`src/rtl/rc_pkt_ctrl.sv`:
```
// Receive-path sequencer for the USB receiver: frames rc_crc around one packet,
// collects the CRC verdict, retries corrupted packets and reports the outcome.
module rc_pkt_ctrl #(
  parameter int unsigned DATA_BITS = 88,
  parameter int unsigned HS_BITS   = 8,
  parameter int unsigned TIMEOUT   = 255,
  parameter int unsigned MAX_RETRY = 3
) (
  input  logic       clk,
  input  logic       rst_n,
  input  logic       rx_start,
  input  logic       rx_is_data,
  input  logic       abort,
  input  logic       sync_det,
  input  logic       bit_valid,
  input  logic       crc_valid,
  input  logic       crc_ok,
  output logic       start_rc_crc,
  output logic       end_rc_crc,
  output logic       retry_req,
  output logic       rx_done,
  output logic       rx_ok,
  output logic [1:0] retry_cnt
);

  localparam logic [6:0] DataLast   = 7'(DATA_BITS - 1);
  localparam logic [6:0] HsLast     = 7'(HS_BITS - 1);
  localparam logic [7:0] TimeoutLim = 8'(TIMEOUT);
  localparam logic [1:0] RetryLim   = 2'(MAX_RETRY);

  typedef enum logic [2:0] {
    StIdle, StWaitSync, StRecv, StFinish, StCheck, StRetry, StDone
  } state_e;

  state_e     state_q, state_d;
  logic [6:0] last_q, last_d;        // index of the final bit (len-1)
  logic [6:0] bit_cnt_q, bit_cnt_d;
  logic [7:0] timer_q, timer_d;
  logic [1:0] retry_cnt_q, retry_cnt_d;
  logic       start_q, start_d;
  logic       end_q, end_d;
  logic       retry_req_q, retry_req_d;
  logic       rx_done_q, rx_done_d;
  logic       rx_ok_q, rx_ok_d;
  logic       fail;
  logic       timed_out;
  logic [7:0] timer_inc;

  assign timed_out = (timer_q >= TimeoutLim);
  // Saturating increment so the timer never wraps back below the limit.
  assign timer_inc = timed_out ? timer_q : timer_q + 8'd1;

  // Next-state and registered-output decode.
  always_comb begin
    state_d     = state_q;
    last_d      = last_q;
    bit_cnt_d   = bit_cnt_q;
    timer_d     = timer_q;
    retry_cnt_d = retry_cnt_q;
    start_d     = 1'b0;
    end_d       = 1'b0;
    retry_req_d = 1'b0;
    rx_done_d   = 1'b0;
    rx_ok_d     = rx_ok_q;
    fail        = 1'b0;

    unique case (state_q)
      StIdle: begin
        rx_ok_d = 1'b0;
        if (rx_start) begin
          last_d      = rx_is_data ? DataLast : HsLast;
          retry_cnt_d = 2'd0;
          bit_cnt_d   = 7'd0;
          timer_d     = 8'd0;
          state_d     = StWaitSync;
        end
      end
      StWaitSync: begin
        if (sync_det) begin
          start_d   = 1'b1;
          bit_cnt_d = 7'd0;
          timer_d   = 8'd0;
          state_d   = StRecv;
        end else if (timed_out) begin
          fail = 1'b1;
        end else begin
          timer_d = timer_inc;
        end
      end
      StRecv: begin
        // A bit arriving on the timeout cycle still counts.
        if (bit_valid) begin
          timer_d = 8'd0;
          if (bit_cnt_q == last_q) begin
            end_d   = 1'b1;
            state_d = StFinish;
          end else begin
            bit_cnt_d = bit_cnt_q + 7'd1;
          end
        end else if (timed_out) begin
          fail = 1'b1;
        end else begin
          timer_d = timer_inc;
        end
      end
      StFinish: begin
        timer_d = 8'd0;
        state_d = StCheck;
      end
      StCheck: begin
        // The verdict takes precedence over a simultaneous timeout.
        if (crc_valid) begin
          if (crc_ok) begin
            rx_ok_d = 1'b1;
            state_d = StDone;
          end else begin
            fail = 1'b1;
          end
        end else if (timed_out) begin
          fail = 1'b1;
        end else begin
          timer_d = timer_inc;
        end
      end
      StRetry: begin
        retry_req_d = 1'b1;
        if (retry_cnt_q < RetryLim) begin
          retry_cnt_d = retry_cnt_q + 2'd1;
        end
        timer_d = 8'd0;
        state_d = StWaitSync;
      end
      StDone: begin
        rx_done_d = 1'b1;
        state_d   = StIdle;
      end
      default: begin
        state_d = StIdle;
      end
    endcase

    if (fail) begin
      if (retry_cnt_q < RetryLim) begin
        state_d = StRetry;
      end else begin
        rx_ok_d = 1'b0;
        state_d = StDone;
      end
    end

    // abort overrides everything and suppresses any completion report.
    if (abort) begin
      state_d     = StIdle;
      bit_cnt_d   = 7'd0;
      timer_d     = 8'd0;
      start_d     = 1'b0;
      end_d       = 1'b0;
      retry_req_d = 1'b0;
      rx_done_d   = 1'b0;
      rx_ok_d     = 1'b0;
    end
  end

  // State and output registers with synchronous active-low reset.
  always_ff @(posedge clk) begin
    if (!rst_n) begin
      state_q     <= StIdle;
      last_q      <= 7'd0;
      bit_cnt_q   <= 7'd0;
      timer_q     <= 8'd0;
      retry_cnt_q <= 2'd0;
      start_q     <= 1'b0;
      end_q       <= 1'b0;
      retry_req_q <= 1'b0;
      rx_done_q   <= 1'b0;
      rx_ok_q     <= 1'b0;
    end else begin
      state_q     <= state_d;
      last_q      <= last_d;
      bit_cnt_q   <= bit_cnt_d;
      timer_q     <= timer_d;
      retry_cnt_q <= retry_cnt_d;
      start_q     <= start_d;
      end_q       <= end_d;
      retry_req_q <= retry_req_d;
      rx_done_q   <= rx_done_d;
      rx_ok_q     <= rx_ok_d;
    end
  end

  assign start_rc_crc = start_q;
  assign end_rc_crc   = end_q;
  assign retry_req    = retry_req_q;
  assign rx_done      = rx_done_q;
  assign rx_ok        = rx_ok_q;
  assign retry_cnt    = retry_cnt_q;

endmodule

```
`config.mk`:
```
export PLATFORM = asap7
export DESIGN_NAME = rc_pkt_ctrl
export DESIGN_NICKNAME = d
export VERILOG_FILES = /design/src/rtl/rc_pkt_ctrl.sv
export SDC_FILE = /design/constraint.sdc
export NUM_CORES = 1
export LEC_CHECK = 0
export ABC_CLOCK_PERIOD_IN_PS = 980
export BUFFER_PORTS_ARGS = -buffer_cell BUFx2_ASAP7_75t_R
export CORE_MARGIN = 1
export CORE_UTILIZATION = 64
export CORNER = WC
export CTS_CLUSTER_SIZE = 40
export DETAILED_ROUTE_END_ITERATION = 8
export PLACE_DENSITY = 0.86
export SYNTH_ARGS = -nofsm -noshare
export SYNTH_HDL_FRONTEND = slang
export SYNTH_SLANG_ARGS = --single-unit
```
`constraint.sdc`:
```
# times in ps, capacitances in fF
create_clock -name clk -period 980 [get_ports clk]
set_input_delay 98 -clock clk [delete_from_list [all_inputs] [get_ports clk]]
set_output_delay 98 -clock clk [all_outputs]
set_load 2 [all_outputs]
```
Yosys cells after proc, flatten, opt, wreduce, memory -nomap -nowiden
Index checks and enable logic that the tools add are counted.
{"block": "totals", "ff_bits": 32, "elab_cells": 90}
{"block": "classes", "add_sub_neg": 3, "order_cmp": 2, "eq_ne": 19, "muxes": 39, "bitwise_logic": 4, "n_reduce_logical": 13}
{"op": "$mux W8", "n": 5}
{"op": "$pmux W8 S5", "n": 1}
{"op": "$mux W7", "n": 5}
{"op": "$mux W3", "n": 7}
{"op": "$pmux W7 S3", "n": 1}
{"op": "$ne A3 B3 Y1 const B", "n": 6}
{"op": "$pmux W3 S6", "n": 1}
{"op": "$mux W1", "n": 13}
{"op": "$ne A2 B2 Y1 const B", "n": 6}
{"op": "$eq A3 B3 Y1 const B", "n": 3}
{"op": "$add A8 B1 Y8 const B", "n": 1}
{"op": "$ge A8 B8 Y1 const B", "n": 1}
{"op": "$add A7 B1 Y7 const B", "n": 1}
{"op": "$eq A7 B7 Y1", "n": 1}
{"op": "$eq A3 B2 Y1 const B", "n": 2}
{"op": "$mux W2", "n": 3}
{"op": "$reduce_and A3 Y1", "n": 2}
{"op": "$reduce_and A6 Y1", "n": 1}
{"op": "$reduce_and A5 Y1", "n": 1}
{"op": "$reduce_bool A5 Y1", "n": 1}
{"op": "$not A1 Y1", "n": 4}
{"op": "$pmux W2 S2", "n": 1}
{"op": "$reduce_or A2 Y1", "n": 2}
{"op": "$reduce_or A4 Y1", "n": 1}
{"op": "other kinds (10)", "n": 10}

Logic depth before layout (Yosys ltp)
Gate-level depths: netlist (run 1).
{"block": "logic_depth", "ltp_word": 6, "depth_mapped": 9, "ltp_nobuf": 6}

Least setup slack after synthesis (run 1)
Ideal clock, no wire load.
{"block": "synth_timing", "path_type": "reg-to-reg", "from": "reg state_q[0]", "to": "reg state_q[1]", "arrival_ps": 372.2, "slack_ps": 577.9, "path_stages_with_launch": 7, "path_buffers": 1, "synth_period_minus_slack_ps": 402.1, "cell_sequence": "DFFHQNx1 BUFx2 AND4x2 OR3x1 AO22x2 OR4x2 NAND3x2"}
{"block": "synth_via", "elab_chain_len": 4, "word_cells_on_any_way": 16, "classes_between": "eq/ne (11); mux (3); reduce/logical (2)"}
{"item": "start, declared", "line": "35", "source": "state_e state_q, state_d;"}
{"item": "start signal, assigned", "line": "167", "source": "state_q <= StIdle;"}
{"item": "start signal, assigned", "line": "178", "source": "state_q <= state_d;"}
{"item": "$eq A3 B3 Y1, or another cell as far along", "line": "67", "source": "unique case (state_q)"}
{"item": "$pmux W1 S3", "line": "67"}
{"item": "$ne A3 B3 Y1 (no source line)"}
{"item": "$reduce_and A6 Y1 (no source line)"}
Several ways; a longest one is shown, not always the timed one.
A chain may end at the register's enable or synchronous reset.

Worst setup path in the final report (run 1)
{"block": "layout_timing", "from": "reg state_q[2]", "to": "reg bit_cnt_q[4]"}
{"block": "layout_via", "elab_chain_len": 3, "word_cells_on_any_way": 10, "classes_between": "eq/ne (6); mux (1); reduce/logical (3)"}
{"item": "$eq A3 B2 Y1, or another cell as far along", "line": "67"}
{"item": "$ne A2 B2 Y1 (no source line) or $reduce_bool A3 Y1 (tied branches)"}
{"item": "$reduce_and A5 Y1 (no source line)"}
{"item": "end signal, assigned", "line": "180", "source": "bit_cnt_q <= bit_cnt_d;"}
{"item": "end, declared", "line": "37", "source": "logic [6:0] bit_cnt_q, bit_cnt_d;"}
Several ways; a longest one is shown, not always the timed one.

==> metrics.txt, run 1 <==
DIE AREA 69.1 um2; Sw Share 26.4%; Avg WL per Cell 1.54 um; die boundary height 8.31 um; CP Max Fanout 11; ant diodes 0; hold_sp sync_det; max cap viols 0; WP data required 1058 ps; first-pass GRT wire length 659 um; Setup TNS Final 0 ps; pin count of the biggest net entering global routing 27; LEAKAGE 0.322 uW; CTS tree done; status finished, final reports clean; Netlist Area Pre-Place 25.5 um2; Synth Instances 210; flops & latches, synth 27; slowest stage delay, CP 149 ps; Flop pwr share 59.1%; Min-Delay Path Class in -> reg; CP bufs+invs 0; most frequent cells in the layout DFFHQNx1, INVx1, BUFx2, AND3x1, OR3x1; Root Buffer BUFx2; worst setup margin 477 ps; via count 1704; Synth Flop Type DFFHQNx1; Reg2Reg Setup Slack 477 ps; gr usage total 7.33%; Synth Warn # 1; logic gate share of total power 16.7%; cell family with most CP delay compound AO/OA/AOI/OAI gates; Switch Pwr 11.8 uW; asr flop ratio synth 0%; CTS Buf Count 3; synthesized area per cell 0.121 um2; CP Cell Sequence AND2x2, OA211x2, OR2x2, AOI211x1, OAI21x1, AO32x1; peak supply drop 805 uV; Synth cell types 36; Max clock buf depth 2; Post-CTS Setup Repair Bufs 0; Worst-Skew Late Latency 79 ps; post-synthesis sequential area ratio 30.9%; final non-filler cell total 252; dpl ws 487 ps; pwr/cell area 1730 nW/um2; fill count 199; Tightest Pin Transition 208 ps; Clock transition at path regs 72 ps; input/output buffers 15; fmax 1.99 GHz; minimum clock period 503 ps; Syn-to-layout area delta 1.32%; GP Congestion 0.505; I/O pin count 16; Worst Setup SP state_q[2]$_SDFFE_PP0P_; final setup fails 0; drt total wl 389 um; Starting Density 65.5%; crit path DAT 581 ps; Slowest-stage cell, CP DFFHQNx1; Sink Count 27; dpl cells 248; vias in the first global route 1624; Post-DRT Antenna Nets 0; Crit. End Element flop; Clock Skews 9.69 ps; fin crit share 51.3%; Max Slew Vio Count 0; Clk network pwr share 24.2%; Final HPWL DP 300 um; num rows 23; initial DRC count 63; DRC Markers 0; Internal Power 32.5 uW; H-tree lvl count 1; startpoint types flop; CTS-repair resized insts 0; FF-to-FF Start state_q[2]$_SDFFE_PP0P_; commonest non-fill, non-tap cell in the layout DFFHQNx1; RSZ-0062 raised after global routing false; Pre-antenna DRT Iters 3; gr ovfl total 0; vias per cell 6.76; layout cell share with drive strength beyond 1 31.6%; cts hold-fix bufs 0; Fin Hold WS 46.1 ps; nets 216; Worst Path Class, Setup reg -> reg; relative slew slack 35.1%; core area 38.9 um2; die width 8.31 um; Mapped Nets 219; Final Hold Viols 0
metal layers:
| layer | wire (um) | GRT usage (%) | vias to the layer above |
|---|---|---|---|
| M1 | - | - | 706 |
| M2 | 142 | 14.2 | 913 |
| M3 | 209 | 16.9 | 72 |
| M4 | 27 | 1.89 | 13 |
| M5 | 10 | 2.37 | 0 |
| M6 | 0 | 0 | 0 |
| M7 | 0 | 0 | - |
path summary, 6_finish.rpt:
check        cells after the start                   endpoint
min                              2    start_rc_crc$_SDFF_PP0_
min reg2reg                      2  bit_cnt_q[5]$_SDFFE_PP0P_
max                              6  bit_cnt_q[4]$_SDFFE_PP0P_
max reg2reg                      6  bit_cnt_q[4]$_SDFFE_PP0P_
kinds of logic (layout without fill, tap and decap cells):
logic type / Yosys count / after routing / synth area share, %
and+or+nand+nor: 78 / 78 / 30.5
AOI/OAI and AO/OA: 55 / 55 / 24.4
buffers and inverters: 50 / 46 / 14.2
DFF: 27 / 27 / 30.9
synth_stat cells (4+ instances only):
cell,count,share of area (%)
INVx1,25,4.3
OA21x2,11,4.4
BUFx3,8,2.7
OA211x2,7,3.2
DFFHQNx1,27,31
AND4x2,4,1.8
NOR2x1,12,4.1
NAND2x1,8,2.7
AO32x1,7,3.2
AND3x1,14,4.8
BUFx2,8,2.3
AND2x2,11,3.8
AO21x1,11,3.8
BUFx6f,5,2.9
OR3x1,13,4.5
OAI21x1,10,4.6
state kept, by name, indices dropped and copies added (netlist names):
signal and count:
timer_q 8, bit_cnt_q 7, state_q 3, last_q 2
retry_cnt 2, end_rc_crc 1, retry_req 1, rx_done 1
rx_ok 1, start_rc_crc 1
power by group through the flow:
stage	Combinational [uW]	Sequential (uW)	Clock, uW
global placement	7.36	27.5	0
floorplan	7.11	27.2	0
finish	7.46	26.4	10.8
global route	7.85	26.5	11.5
CTS	7.48	26.4	10.9
detailed placement	7.45	27.5	0
layout make-up:
cell class	count	area [um2]	area share, %
multi-input cells	133	14.0	54.2
flip-flops and latches	27	7.87	30.5
well taps	46	1.34	5.19
inverters	27	1.22	4.74
repair buffers	15	1.09	4.23
clock buffers	4	0.292	1.13
stage by stage:
stage / total power [uW] / instance area [um2] / utilization, %
finish: 44.7 / 25.8 / 66.4
CTS: 44.7 / 25.8 / 66.4
global route: 45.8 / 25.8 / 66.4
floorplan: 34.3 / 25.5 / -
detailed placement: 34.9 / 25.5 / 65.6
global placement: 34.8 / 25.5 / 65.6
worst register-to-register path, stage by stage, from the launching register on:
cell	delay, ps
DFFHQNx1	149
AND2x2	60
OA211x2	62
OR2x2	40
AOI211x1	98
OAI21x1	40
AO32x1	55
Power figures use the tool's default switching activity.
==> run 2, diff against run 1 <==
Settings changed: ABC_CLOCK_PERIOD_IN_PS 980 to 427, CORE_UTILIZATION 64 to 54, PLACE_DENSITY 0.86 to 0.78.
Clock period 980 ps to 427 ps, I/O delays scaled along.
==> run 2 against run 1 <==
Cell area rose by 7.4%. Clock skew fell by 0.37 ps. Total power rose by 150%. Register-to-register slack got worse by 470 ps. Clock-buffer cell count did not move. Global-route usage fell by 0.47 points. First-iteration DRC count fell by 79%. Largest cell class unchanged. Die area rose by 14%. Fmax rose by 21%. Clock power rose to 2.9 times the previous value.
==> metrics.txt, run 2 (synthesis results as in run 1) <==
status finished, final reports clean; pin count of the biggest net entering global routing 27 (unchanged); Min-Delay Path Class in -> reg; commonest non-fill, non-tap cell in the layout BUFx2; startpoint types flop; fill count 245 (+23%); peak supply drop 1480 uV (+84%); via count 1785 (+4.8%); first-pass GRT wire length 709 um (+7.6%); DRC Markers 0 (unchanged); Final Hold Viols 0 (unchanged); Post-DRT Antenna Nets 0 (unchanged); Max Slew Vio Count 0 (unchanged); die width 8.87 um (+6.7%); vias per cell 6.47 (-4.4%); CTS Buf Count 3 (unchanged); vias in the first global route 1722 (+6.0%); Worst Path Class, Setup reg -> reg; max FFs per register 8 (unchanged); most frequent cells in the layout BUFx2, INVx1, DFFHQNx1, AND3x1, OR3x1; slowest stage delay, CP 113 ps (-36 ps); Slowest-stage cell, CP DFFHQNx1; CP Max Fanout 9 (-2); Reg area 7.90 um2 (+0.37%); Tightest Pin Transition 135 ps (-72.4 ps); Final HPWL DP 312 um (+4.1%); Top Registers timer_q (8), bit_cnt_q (7), state_q (3); Avg WL per Cell 1.48 um (-4.0%); die boundary height 8.87 um (+6.7%); M3 Track Usage GR 14.2% (-2.7 points); WP data required 489 ps (-569 ps); CP Cell Sequence BUFx6f, AND4x2, NOR3x1, OA21x2, OR4x2, NAND3x2; nets 236 (+9.3%); Crit. End Element flop; input/output buffers 15 (unchanged); GR Layer Usage M2 15.5% (+1.3 points); drt total wl 409 um (+5.1%); global routing usage on M4 1.69% (-0.20 points); RSZ-0062 raised after global routing false; Starting Density 55.5% (-10 points); Root Buffer BUFx2; Worst-Skew Late Latency 78 ps (about the same); placed cell area 27.0 um2 (+5.7%); minimum clock period 417 ps (-86.1 ps); Pre-antenna DRT Iters 3 (unchanged); GP Congestion 0.550 (+9.0%); largest register by flop count timer_q; hold_sp rx_is_data; Syn-to-layout area delta 8.81%; LEAKAGE 0.363 uW (+13%); Sink Count 27 (unchanged); crit path DAT 479 ps (-102 ps); Max clock buf depth 2 (unchanged); gr ovfl total 0 (unchanged); gr usage total 6.86% (-0.47 points); fin crit share 97.6% (+46 points); pwr/cell area 3980 nW/um2 (+130%); Setup TNS Final 0 ps (unchanged); H-tree lvl count 1 (unchanged); num rows 25 (+8.7%); layout cell share with drive strength beyond 1 38.5% (+6.9 points); Clock transition at path regs 69 ps (-3 ps); max cap viols 0 (unchanged); I/O pin count 16 (unchanged); gr busiest metal M2; FF-to-FF Start state_q[2]$_SDFFE_PP0P_; Clock Skews 9.32 ps (-0.375 ps); final instance area 27.7 um2 (+7.4%); ant diodes 0 (unchanged); core area 45.9 um2 (+18%); relative slew slack 57.8% (+23 points); final setup fails 0 (unchanged); fmax 2.40 GHz (+21%); CTS tree done; area of the multi-input gates 14.0 um2 (unchanged); Worst Setup SP state_q[2]$_SDFFE_PP0P_; initial DRC count 13 (-79%); DIE AREA 78.7 um2 (+14%)
==> run 2: changes by cell type in the layout (fill, tap and decap cells not counted) <==
cell	delta
BUFx10	+1
BUFx2	+15
BUFx3	+2
BUFx6f	+2
DFFHQNx1	-2
DFFHQNx2	+2
==> run 2: worst paths after layout <==
check | to | slack (ps) | depth (start not counted)
setup / recovery | state_q[1]$_SDFFE_PP0P_ | 10 | 6
hold / removal | last_q[4]$_SDFFE_PN0P_ | 12 | 3
setup reg to reg | state_q[1]$_SDFFE_PP0P_ | 10 | 6
hold reg to reg | bit_cnt_q[5]$_SDFFE_PP0P_ | 112 | 2
==> run 2: per-stage QoR <==
stage               cells  util [%]  total power, uW  setup slack (ps)  hold slack, ps
finish                276      60.4              110              10.1            12.3
global route          276      60.4              113             0.782            9.92
CTS                   274      60.1              111              5.59            11.5
detailed placement    268      58.8             81.1              3.42            86.6
global placement      268      58.8             81.0              10.3            85.9
floorplan             210         -             78.3              24.9            47.7
==> run 2: metal layers <==
metal,routed length [um],vias to the layer above
M2,163,956
M3,207,70
M7,0,-
M1,-,746
M5,8,0
M4,30,13
M6,0,0
==> run 2: power by group <==
| group | total, uW | internal (uW) | switching (uW) |
|---|---|---|---|
| clock | 31.3 | 13.4 | 17.9 |
| combinational | 18.9 | 8.87 | 9.74 |
| sequential | 60.2 | 59.4 | 0.653 |
| total | 110 | 81.7 | 28.3 |
==> run 2: what timing repair did <==
item,CTS,global route
setup endpoints to repair,3,2
resized for setup,2,0
setup buffers,0,2
hold endpoints to repair,5,0
hold buffers,2,0
==> run 2: worst max-delay path, delay by kind of cell (launching register included) <==
kind,cells,cell delay (ps)
AND/OR/NAND/NOR,4,208
buffers and inverters,1,45
AO/OA/AOI/OAI,1,36
flip-flops,1,113
==> run 2: final cells by class <==
cell class | count | area share (%)
Clock buffer | 4 | 1.52
Inverter | 27 | 4.42
Multi-Input combinational cell | 133 | 50.5
Sequential cell | 27 | 28.5
Tap cell | 50 | 5.26
Timing Repair Buffer | 35 | 9.83
